[config.mk]
export PLATFORM = asap7
export DESIGN_NAME = run_timer
export DESIGN_NICKNAME = d
export VERILOG_FILES = /design/src/rtl/run_timer_pkg.sv /design/src/rtl/bcd_counter.sv /design/src/rtl/run_timer.sv
export SDC_FILE = /design/constraint.sdc
export NUM_CORES = 1
export LEC_CHECK = 0
export ABC_CLOCK_PERIOD_IN_PS = 240
export BUFFER_PORTS_ARGS = -buffer_cell BUFx2_ASAP7_75t_R
export CORE_MARGIN = 1.5
export CORE_UTILIZATION = 40
export CORNER = BC
export DETAILED_ROUTE_END_ITERATION = 6
export GPL_ROUTABILITY_DRIVEN = 0
export PLACE_DENSITY_LB_ADDON = 0.05
export SYNTH_ARGS = -nofsm -noshare
export SYNTH_HDL_FRONTEND = slang
export SYNTH_SLANG_ARGS = --single-unit
[constraint.sdc]
# times in ps, capacitances in fF
create_clock -name clk -period 240 [get_ports clk]
set_clock_uncertainty 10 [all_clocks]
set_input_delay 36 -clock clk [delete_from_list [all_inputs] [get_ports clk]]
set_output_delay 36 -clock clk [all_outputs]
set_load 10 [all_outputs]
[src/rtl/run_timer_pkg.sv]
// Shared types and constants for the run timer.
// The RUN_TIMER_BEST_EN macro, used in run_timer.sv, enables best-time tracking.
package run_timer_pkg;

    typedef enum logic [2:0] {
        IDLE  = 3'd0,
        ARMED = 3'd1,
        RUN   = 3'd2,
        WIN   = 3'd3,
        LOSE  = 3'd4
    } run_state_t;

    typedef logic [3:0] bcd_digit_t;

    localparam bcd_digit_t BCD_MAX = 4'd9;

endpackage : run_timer_pkg

[src/rtl/bcd_counter.sv]
// Chained multi-digit BCD incrementer with synchronous clear.
// At all-9s it holds the count and raises a sticky saturate flag.
module bcd_counter
    import run_timer_pkg::*;
#(
    parameter int unsigned DIGITS = 4
) (
    input  logic                  clk,
    input  logic                  rst_n,
    input  logic                  clr,
    input  logic                  inc,
    output logic [4*DIGITS-1:0]   count,
    output logic                  saturated
);

    bcd_digit_t [DIGITS-1:0] cnt_q, cnt_d;
    logic                    sat_q, sat_d;
    logic                    all_max_c;
    logic                    carry_c;

    always_comb begin
        all_max_c = 1'b1;
        for (int i = 0; i < int'(DIGITS); i++) begin
            if (cnt_q[i] != BCD_MAX) begin
                all_max_c = 1'b0;
            end
        end
    end

    // Ripple the increment upward until a digit absorbs it.
    always_comb begin
        cnt_d   = cnt_q;
        sat_d   = sat_q;
        carry_c = inc;
        if (clr) begin
            cnt_d = '0;
            sat_d = 1'b0;
        end else if (inc) begin
            if (all_max_c) begin
                sat_d = 1'b1;
            end else begin
                for (int i = 0; i < int'(DIGITS); i++) begin
                    if (carry_c) begin
                        if (cnt_q[i] == BCD_MAX) begin
                            cnt_d[i] = 4'd0;
                        end else begin
                            cnt_d[i] = cnt_q[i] + 4'd1;
                            carry_c  = 1'b0;
                        end
                    end
                end
            end
        end
    end

    always_ff @(posedge clk or negedge rst_n) begin
        if (!rst_n) begin
            cnt_q <= '0;
            sat_q <= 1'b0;
        end else begin
            cnt_q <= cnt_d;
            sat_q <= sat_d;
        end
    end

    assign count     = cnt_q;
    assign saturated = sat_q;

endmodule : bcd_counter

[src/rtl/run_timer.sv]
// Run timer: FSM, tick prescaler, BCD run-time count and best-time register.
// Define RUN_TIMER_BEST_EN to build best-time tracking; otherwise best outputs are 0.
module run_timer
    import run_timer_pkg::*;
#(
    parameter int unsigned CLK_HZ  = 50_000_000,
    parameter int unsigned TICK_HZ = 100,
    parameter int unsigned DIGITS  = 4
) (
    input  logic                  clk,
    input  logic                  reset,
    input  logic                  gamestart,
    input  logic                  gameover,
    input  logic                  complete,
    output logic [4*DIGITS-1:0]   time_bcd,
    output logic [4*DIGITS-1:0]   best_bcd,
    output logic                  best_valid,
    output logic                  new_record,
    output logic                  running,
    output logic                  saturated
);

    localparam int unsigned W   = 4 * DIGITS;
    localparam int unsigned DIV = CLK_HZ / TICK_HZ;
    localparam int unsigned PW  = (DIV > 1) ? $clog2(DIV) : 1;

    run_state_t      state_q, state_d;
    logic [PW-1:0]   presc_q, presc_d;
    logic            running_q, running_d;
    logic            tick_c;
    logic            win_c;
    logic [W-1:0]    cnt_bcd;

    always_ff @(posedge clk or negedge reset) begin
        if (!reset) begin
            state_q   <= IDLE;
            presc_q   <= '0;
            running_q <= 1'b0;
        end else begin
            state_q   <= state_d;
            presc_q   <= presc_d;
            running_q <= running_d;
        end
    end

    // gamestart dominates everything; a stop in RUN discards a coincident tick.
    always_comb begin
        state_d = state_q;
        presc_d = presc_q;
        tick_c  = 1'b0;
        win_c   = 1'b0;
        if (gamestart) begin
            state_d = ARMED;
            presc_d = '0;
        end else begin
            unique case (state_q)
                ARMED: begin
                    presc_d = '0;
                    if (!gameover) begin
                        state_d = RUN;
                    end
                end
                RUN: begin
                    if (gameover) begin
                        state_d = complete ? WIN : LOSE;
                        win_c   = complete;
                    end else if (presc_q == PW'(DIV - 1)) begin
                        presc_d = '0;
                        tick_c  = 1'b1;
                    end else begin
                        presc_d = presc_q + PW'(1);
                    end
                end
                default: ;
            endcase
        end
        running_d = (state_d == RUN);
    end

    bcd_counter #(
        .DIGITS (DIGITS)
    ) u_bcd_counter (
        .clk       (clk),
        .rst_n     (reset),
        .clr       (gamestart),
        .inc       (tick_c),
        .count     (cnt_bcd),
        .saturated (saturated)
    );

    assign time_bcd = cnt_bcd;
    assign running  = running_q;

`ifdef RUN_TIMER_BEST_EN
    logic [W-1:0] best_q, best_d;
    logic         best_valid_q, best_valid_d;
    logic         new_record_q, new_record_d;

    // Equal-width BCD compares correctly as plain unsigned binary.
    always_comb begin
        best_d       = best_q;
        best_valid_d = best_valid_q;
        new_record_d = 1'b0;
        if (win_c && (!best_valid_q || (cnt_bcd < best_q))) begin
            best_d       = cnt_bcd;
            best_valid_d = 1'b1;
            new_record_d = 1'b1;
        end
    end

    always_ff @(posedge clk or negedge reset) begin
        if (!reset) begin
            best_q       <= '0;
            best_valid_q <= 1'b0;
            new_record_q <= 1'b0;
        end else begin
            best_q       <= best_d;
            best_valid_q <= best_valid_d;
            new_record_q <= new_record_d;
        end
    end

    assign best_bcd   = best_q;
    assign best_valid = best_valid_q;
    assign new_record = new_record_q;
`else
    logic unused_win;
    assign unused_win = win_c;
    assign best_bcd   = '0;
    assign best_valid = 1'b0;
    assign new_record = 1'b0;
`endif

endmodule : run_timer

==> impl_metrics.py, run 1 <==
metrics = {
    "status": {
        "status": "completed",
    },
    "floorplan": {
        "die_y_um": 12.7,
        "chipWidth_um": 12.7,
        "fp-row-count": 35,
        "coreArea_um2": 90.8,
        "start_util": 0.410,
        "fp.dieArea_um2": 160,
        "io_pins": 41,
    },
    "clock_network": {
        "cts_buffers": 5,
        "cts_tree": "done",
        "clock-sinks": 40,
        "h-tree-depth": 2,
        "cts_max_path_buffers": 2,
        "clk_latency_ps": 41,
        "clkTransAtPathRegs_ps": 30,
        "hold_buffers": 0,
        "cts-root-buf": "BUFx2",
    },
    "sta": {
        "slew_violations": 0,
        "tightestPinTransition_ps": 136,
        "fin_setup_tns_ps": 0,
        "min_period_ps": 231,
        "rsz0062_at_grt": "no",
        "fmax_mhz": 4320,
        "relSlewSlack": 0.575,
        "finalCritPeriodShare": 0.964,
        "hold_viol_final": 0,
        "setup_viol": 0,
    },
    "placement": {
        "place_hpwl_um": 588,
        "numPortBuffers": 22,
    },
    "worst_setup_path": {
        "cpMostUsedCell": "OR5x1",
        "reg2reg_setup_slack_ps": 9,
        "start_kind": "flop",
        "cp.depth": 6,
        "end_kind": "flop",
        "path_buf_inv": 0,
        "slowest_delay_ps": 46,
        "slowest_stage": "DFFASRHQNx1",
        "path_max_fanout": 5,
        "cp_top_family": "simple AND/OR/NAND/NOR gates",
        "critPathKind": "reg2reg",
        "reg2reg_depth": 6,
        "crit_chain": "OR5x1, OR5x1, OR3x2, OR5x1, XNOR2x1, AND2x4",
        "critPathArrivalTime_ps": 251,
        "crit_required_ps": 259,
    },
    "pwr": {
        "power_leakage_uw": 0.0243,
        "vdd_drop_max_uv": 2760,
        "p_per_area_nw_per_um2": 9740,
        "total_power_uw": 442,
    },
    "synth": {
        "dominantRegCellSynth": "DFFASRHQNx1",
        "synth-compound-area-share": 0.156,
        "synthAdderAreaFrac": 0,
        "synth_comb_area_leader": "simple AND/OR/NAND/NOR gates",
        "synth_xor_area_frac": 0.0524,
        "synth-seq-cells": 40,
        "async_flop_share": 1.00,
        "ys_types": 33,
        "synth_area_um2": 37.3,
        "syn_avg_cell_area_um2": 0.134,
        "yosys_warnings": 1,
        "synth_cells": 279,
        "synth_simple_gate_area_share": 0.288,
        "ys_seq_area_frac": 0.407,
    },
    "finish": {
        "nNetsFinal": 375,
        "fillCellCount": 505,
        "area_growth_pct": 21.7,
        "seqCellArea_um2": 15.2,
        "final_cell_mix": "40 x DFFASRHQNx1, 40 x TIEHIx1, 34 x INVx1",
        "num_antenna_cells": 0,
        "drive_gt1_frac": 0.323,
        "multi_input_comb_area_um2": 18.5,
    },
    "detailed_routing": {
        "wirelength_um": 788,
        "vias_per_cell": 6.32,
        "drc": 0,
        "first_pass_iters": 2,
        "drt-initial-drc-count": 57,
        "routedWlPerCell_um": 1.79,
        "antenna_left": 0,
        "via_count": 2788,
    },
    "global_route": {
        "track_usage": 0.0600,
        "grt_pass1_vias": 2514,
        "grt_overflow": 0,
        "grt_pass1_wl_um": 1270,
        "grt_max_degree": 41,
    },
    "run": {
        "drv_cap": 0,
    },
    "min_path": {
        "hold_path.class": "in2reg",
        "worstHoldPathCells": 3,
    },
}
## state kept, by name, summed over array words and instances, names as in the netlist
signal	count
presc_q	19
u_bcd_counter.count	16
running	1
state_q	3
u_bcd_counter.saturated	1
## cell families after synthesis
kind of cell    after synthesis
compound gates               52
xor+xnor                     12
buf+inv                      62
flops                        40
other cells                   2
simple gates                111
## layout make-up
class / count / share of cell area
clock buffers: 8 / 0.0222
tie cells: 58 / 0.0559
inverters: 36 / 0.0354
well taps: 70 / 0.0450
repair buffers: 54 / 0.0984
multi-input cells: 175 / 0.409
flip-flops and latches: 40 / 0.334
## metrics by stage
step,instance area (um2),setup slack (ps),utilization,hold WS (ps),std cells
2_1_floorplan,39.7,-6.96,-,9.10,335
3_3_place_gp,44.2,9.15,0.487,29.8,432
3_5_place_dp,44.2,8.65,0.487,30.1,432
4_1_cts,45.2,5.28,0.498,4.02,440
5_1_grt,45.3,2.20,0.499,2.24,441
6_report,45.3,8.75,0.499,4.73,441
## repair_timing
action	CTS	global route
setup buffers	0	1
setup endpoints to repair	0	5
resized for setup	0	1
## worst register-to-register path, stage by stage, from the launching register on
cell and delay (ps):
DFFASRHQNx1 46, OR5x1 36, OR5x1 35, OR3x2 32
OR5x1 37, XNOR2x1 12, AND2x4 14
## cell usage after synthesis (2+ instances only)
master	count	area (um2)
NOR3x1	4	0.642
XNOR2x1	2	0.350
AND4x1	8	0.816
OR5x1	8	0.933
AND5x1	2	0.233
AND3x1	16	1.40
OR3x1	17	1.49
OAI21x1	11	1.28
AO21x1	15	1.31
NOR2x1	4	0.350
INVx1	35	1.53
XNOR2x2	7	1.12
OA211x2	9	1.05
XOR2x2	3	0.481
AOI21x1	5	0.583
AND2x2	19	1.66
DFFASRHQNx1	40	15.2
OR2x2	4	0.350
NAND2x1	11	0.962
BUFx2	25	1.82
AO221x1	2	0.292
OA21x2	7	0.714
OR4x1	15	1.53
## power breakdown
| group | switching (uW) | total, uW | leakage, uW | internal (uW) |
|---|---|---|---|---|
| clock network | 87.1 | 190 | 0.000826 | 103 |
| registers | 5.00 | 153 | 0.00404 | 148 |
| logic | 71.8 | 97.9 | 0.0194 | 26.1 |
| total | 164 | 442 | 0.0243 | 278 |
## path summary, 6_finish.rpt
path | from | endpoint
worst max-delay path | presc_q[4]$_DFFE_PN0P_ | u_bcd_counter.count[6]$_DFFE_PN0P_
worst min-delay path | gameover | running$_DFF_PN0_
worst max register to register | presc_q[4]$_DFFE_PN0P_ | u_bcd_counter.count[6]$_DFFE_PN0P_
worst min register to register | u_bcd_counter.saturated$_DFFE_PN0P_ | u_bcd_counter.saturated$_DFFE_PN0P_
max in group asynchronous | reset | u_bcd_counter.count[5]$_DFFE_PN0P_
min in group asynchronous | reset | presc_q[6]$_DFFE_PN0P_
## metal layers
metal | wire (um) | part of all wire | GRT usage
M4 | 50 | 0.063 | 0.0183
M3 | 375 | 0.48 | 0.114
M5 | 19 | 0.024 | 0.0153
M6 | 0 | 0 | 0
M2 | 343 | 0.44 | 0.146
M7 | 0 | 0 | 0
No activity file was read; power rests on OpenSTA's default activity.
==> run 2, diff against run 1 <==
- GPL_TIMING_DRIVEN: not set -> 0
==> run 2 against run 1 <==
  * Clock power down 27%
  * Wire length down 2.4%
  * Worst hold slack better by 1.3 ps
  * Sequential power about the same
  * Design area up 0.55%
  * Combinational power up 6%
  * Critical path type unchanged
  * Largest power group is now registers
  * Highest routed layer unchanged
==> impl_metrics.py, run 2 (synthesis results as in run 1) <==
metrics = {
    "detailed_routing": {
        "vias_per_cell": 6.22,
        "wirelength_um": 769,
        "drt-initial-drc-count": 65,
        "top_layer": "M5",
        "drc": 0,
        "via_count": 2799,
        "routedWlPerCell_um": 1.71,
        "first_pass_iters": 2,
        "wl_m4_um": 53,
        "wirelength_m2_um": 346,
        "wl_m3_um": 350,
        "antenna_left": 0,
    },
    "floorplan": {
        "io_pins": 41,
        "start_util": 0.410,
        "fp.dieArea_um2": 160,
        "chipWidth_um": 12.7,
        "coreArea_um2": 90.8,
        "die_y_um": 12.7,
        "fp-row-count": 35,
    },
    "sta": {
        "relSlewSlack": 0.590,
        "fmax_mhz": 4170,
        "finalCritPeriodShare": 0.999,
        "rsz0062_at_grt": "yes",
        "hold_viol_final": 0,
        "slew_violations": 0,
        "min_period_ps": 240,
        "tightestPinTransition_ps": 131,
        "setup_viol": 0,
    },
    "global_route": {
        "track_usage": 0.0589,
        "grt_pass1_wl_um": 1260,
        "grt_pass1_vias": 2560,
        "grt_max_degree": 41,
        "grt_overflow": 0,
    },
    "status": {
        "status": "completed",
    },
    "pwr": {
        "p_per_area_nw_per_um2": 8710,
        "vdd_drop_max_uv": 2330,
        "power_leakage_uw": 0.0236,
    },
    "worst_setup_path": {
        "start_kind": "flop",
        "critPathKind": "reg2reg",
        "end_kind": "flop",
        "cpMostUsedCell": "OR5x1",
        "crit_chain": "OR5x1, OR5x1, OR3x2, OR5x1, XNOR2x1, AND2x4",
        "crit_required_ps": 257,
        "slowest_delay_ps": 48,
        "slowest_stage": "DFFASRHQNx1",
        "critPathArrivalTime_ps": 257,
        "path_max_fanout": 6,
    },
    "placement": {
        "numPortBuffers": 22,
        "place_hpwl_um": 552,
        "dp.cells": 427,
    },
    "clock_network": {
        "cts_max_path_buffers": 2,
        "cts_buffers": 5,
        "clkTransAtPathRegs_ps": 27,
        "cts_tree": "done",
        "h-tree-depth": 2,
        "clk_latency_ps": 39,
        "cts-root-buf": "BUFx2",
        "clock-sinks": 40,
        "hold_buffers": 0,
    },
    "finish": {
        "final_cell_mix": "52 x BUFx2, 40 x DFFASRHQNx1, 40 x TIEHIx1",
        "fin_cells": 450,
        "num_antenna_cells": 0,
        "largest_reg_flops": 19,
        "fillCellCount": 522,
        "area_growth_pct": 22.3,
        "final_common_cell": "BUFx2",
        "nNetsFinal": 384,
        "regMostFlops": "presc_q",
        "fin_util": 0.502,
        "drive_gt1_frac": 0.345,
    },
    "run": {
        "drv_cap": 0,
    },
    "min_path": {
        "hold_path.class": "in2reg",
    },
}
## run 2: layout make-up
cell class	count	area, um2	area share
multi-input cells	175	18.7	0.409
well taps	70	2.04	0.0448
clock buffers	8	0.685	0.0150
inverters	36	1.62	0.0355
flip-flops and latches	40	15.2	0.333
repair buffers	38	3.00	0.0659
plain buffers	25	1.88	0.0413
tie cells	58	2.54	0.0556
## run 2: final timing paths
path	startpoint	endpoint	slack [ps]	cells past startpoint
worst max-delay path	presc_q[1]$_DFFE_PN0P_	u_bcd_counter.count[6]$_DFFE_PN0P_	0.3	6
worst min-delay path	gameover	running$_DFF_PN0_	6	3
worst max register to register	presc_q[1]$_DFFE_PN0P_	u_bcd_counter.count[6]$_DFFE_PN0P_	0.3	6
worst min register to register	u_bcd_counter.saturated$_DFFE_PN0P_	u_bcd_counter.saturated$_DFFE_PN0P_	29	1
max in group asynchronous	reset	u_bcd_counter.count[7]$_DFFE_PN0P_	186	1
min in group asynchronous	reset	presc_q[9]$_DFFE_PN0P_	9	1
## run 2: worst max-delay path: cells and delay by family (launching register included)
kind | cells | cell delay (ps)
AND/OR/NAND/NOR | 5 | 157
XOR/XNOR | 1 | 12
flip-flops | 1 | 48
## run 2: stage by stage
| stage | hold WS (ps) | setup slack, ps | instance area, um2 | setup TNS [ps] | total power, uW |
|---|---|---|---|---|---|
| 5_1_grt | 4.99 | -5.33 | 45.6 | -6.61 | 412 |
| 6_report | 5.98 | 0.285 | 45.6 | 0 | 397 |
| 4_1_cts | 4.96 | -13.8 | 45.0 | -76.5 | 399 |
| 3_3_place_gp | 29.6 | -20.5 | 43.4 | -152 | 258 |
| 2_1_floorplan | 9.10 | -6.96 | 39.7 | -25.5 | 242 |
| 3_5_place_dp | 30.1 | -18.7 | 43.4 | -151 | 258 |
## run 2: metal layers
| layer | vias up | GRT usage |
|---|---|---|
| M7 | - | 0 |
| M3 | 139 | 0.110 |
| M5 | 0 | 0.0133 |
| M2 | 1540 | 0.150 |
| M4 | 25 | 0.0159 |
| M6 | 0 | 0 |
| M1 | 1095 | - |
## run 2: repair_timing
item | in CTS | in global routing
gates resized for setup | 2 | 4
pin swaps | 6 | 7
setup buffers | 10 | 6
endpoints found under the setup margin | 20 | 24
## run 2: power by group
group	internal, uW	switching [uW]	leakage, uW	total [uW]
logic	30.6	73.5	0.0191	104
clock network	57.5	81.5	0.000457	139
registers	148	5.48	0.00404	154
==> run 3, diff against run 2 <==
- ABC_CLOCK_PERIOD_IN_PS: 240 -> 223
- CAP_MARGIN: not set -> 25
- clock period: 240 -> 223 ps (I/O delays scaled with it)
==> run 3 against run 2 <==
  * The run now ends with setup timing unresolved
  * Design area up 3.0%
  * Sequential power up 8%
  * Clock-buffer cell count unchanged
  * Cell count up 2.4%
  * Largest cell class unchanged
  * Largest power group unchanged
  * Worst hold slack worse by 3.1 ps
  * Combinational power up 9%
  * Wire length up 0.78%
  * Via count up 3.4%
  * Non-clock buffer count up 11
==> impl_metrics.py, run 3 (synthesis results as in run 1) <==
metrics = {
    "status": {
        "status": "complete, but fails checks",
        "violations": "setup timing",
    },
    "clock_network": {
        "cts_max_path_buffers": 2,
        "h-tree-depth": 2,
        "clkTransAtPathRegs_ps": 27,
        "cts-root-buf": "BUFx2",
        "hold_buffers": 0,
        "cts_tree": "done",
        "clk_latency_ps": 40,
        "cts_buffers": 5,
        "clock-sinks": 40,
    },
    "floorplan": {
        "start_util": 0.410,
        "fp.dieArea_um2": 160,
        "chipWidth_um": 12.7,
        "die_y_um": 12.7,
        "fp-row-count": 35,
        "io_pins": 41,
        "coreArea_um2": 90.8,
    },
    "min_path": {
        "whs_endpoint": "running$_DFF_PN0_",
        "worstHoldPathCells": 3,
        "hold_path.class": "in2reg",
        "hold_start": "gameover",
    },
    "pwr": {
        "combPwrFrac": 0.264,
        "p_per_area_nw_per_um2": 9130,
        "internal_power_uw": 256,
        "total_power_uw": 429,
        "power_leakage_uw": 0.0260,
        "p_sw_frac": 0.404,
        "clkPwrFrac": 0.349,
        "p_seq_frac": 0.387,
        "switchingPower_uw": 173,
        "vdd_drop_max_uv": 2800,
    },
    "sta": {
        "relSlewSlack": 0.583,
        "tightestPinTransition_ps": 133,
        "rsz0062_at_grt": "yes",
        "fmax_mhz": 4170,
        "min_period_ps": 240,
        "slew_violations": 0,
        "setup_ws_ps": -16.6,
        "hold_viol_final": 0,
        "setup_viol": 18,
        "finalCritPeriodShare": 1.07,
    },
    "worst_setup_path": {
        "critPathKind": "reg2reg",
        "r2r_end": "u_bcd_counter.count[6]$_DFFE_PN0P_",
        "reg2reg_from": "presc_q[4]$_DFFE_PN0P_",
        "start_kind": "flop",
        "critPathArrivalTime_ps": 257,
        "reg2reg_depth": 6,
        "reg2reg_setup_slack_ps": -17,
        "end_kind": "flop",
        "path_max_fanout": 4,
        "crit_required_ps": 240,
    },
    "global_route": {
        "grt_overflow": 0,
        "grt_pass1_wl_um": 1290,
        "track_usage": 0.0593,
        "grt_max_degree": 41,
        "grt_pass1_vias": 2703,
    },
    "finish": {
        "nNetsFinal": 395,
        "final_cell_mix": "51 x BUFx2, 40 x DFFASRHQNx1, 40 x TIEHIx1",
        "regMostFlops": "presc_q",
        "area_growth_pct": 26.0,
        "fillCellCount": 526,
        "final_common_cell": "BUFx2",
        "drive_gt1_frac": 0.396,
        "num_antenna_cells": 0,
        "largest_reg_flops": 19,
    },
    "detailed_routing": {
        "vias_per_cell": 6.28,
        "drt-initial-drc-count": 50,
        "first_pass_iters": 3,
        "routedWlPerCell_um": 1.68,
        "antenna_left": 0,
        "via_count": 2893,
        "drc": 0,
        "wirelength_um": 775,
    },
    "placement": {
        "numPortBuffers": 22,
        "place_hpwl_um": 564,
        "pre_cts_slack_ps": -35.0,
    },
    "run": {
        "drv_cap": 0,
    },
}
[run 3: timing repair]
| item | CTS | global route |
|---|---|---|
| pin swaps | 9 | 17 |
| endpoints found under the hold margin | 0 | 0 |
| resized for setup | 5 | 2 |
| setup endpoints to repair | 29 | 29 |
| setup buffers | 14 | 13 |
[run 3: through the flow]
| stage | utilization | cells | hold slack (ps) | TNS, ps | cell area [um2] |
|---|---|---|---|---|---|
| floorplan | - | 335 | 6.55 | -114 | 40.0 |
| global placement | 0.481 | 427 | 30.4 | -438 | 43.7 |
| detailed placement | 0.481 | 427 | 30.9 | -423 | 43.7 |
| CTS | 0.505 | 449 | 2.81 | -345 | 45.8 |
| global route | 0.517 | 461 | 2.84 | -206 | 47.0 |
| finish | 0.517 | 461 | 2.84 | -119 | 47.0 |
[run 3: power by group through the flow]
stage,sequential (uW),combinational [uW],clock (uW)
after CTS,166,112,153
final,166,113,150
after detailed placement,173,106,0
after global placement,173,106,0
after global routing,166,119,160
after floorplan,172,89.3,0
[run 3: worst max path at each step]
stage / to / startpoint / cells after the start
5_1_grt: u_bcd_counter.count[6]$_DFFE_PN0P_ / presc_q[4]$_DFFE_PN0P_ / 6
4_1_cts: u_bcd_counter.count[6]$_DFFE_PN0P_ / presc_q[3]$_DFFE_PN0P_ / 7
3_5_place_dp: u_bcd_counter.count[6]$_DFFE_PN0P_ / presc_q[1]$_DFFE_PN0P_ / 7
2_1_floorplan: u_bcd_counter.count[6]$_DFFE_PN0P_ / presc_q[1]$_DFFE_PN0P_ / 7
3_3_place_gp: u_bcd_counter.count[6]$_DFFE_PN0P_ / presc_q[1]$_DFFE_PN0P_ / 7
6_report: u_bcd_counter.count[6]$_DFFE_PN0P_ / presc_q[4]$_DFFE_PN0P_ / 6
[run 3: critical path: stages, from the launching register on]
cell and delay, ps:
DFFASRHQNx1 47, OR5x1 39, OR5x1 37, OR3x2 31, OR5x1 36, XNOR2x1 12, AND2x4 14
[run 3: cell type report]
class / count / area, um2 / share of cell area
Tap cell: 70 / 2.04 / 0.0435
Buffer: 25 / 1.90 / 0.0404
Timing Repair Buffer: 49 / 4.08 / 0.0869
Clock buffer: 8 / 0.685 / 0.0146
Tie cell: 58 / 2.54 / 0.0540
Sequential cell: 40 / 15.2 / 0.323
Inverter: 36 / 1.88 / 0.0400
Multi-Input combinational cell: 175 / 18.7 / 0.398
[run 3: metal layers]
layer / vias up / GRT usage / wire length (um)
M1: 1118 / - / -
M3: 133 / 0.120 / 377
M7: - / 0 / 0
M6: 0 / 0 / 0
M4: 27 / 0.0151 / 60
M2: 1615 / 0.138 / 321
M5: 0 / 0.0156 / 16
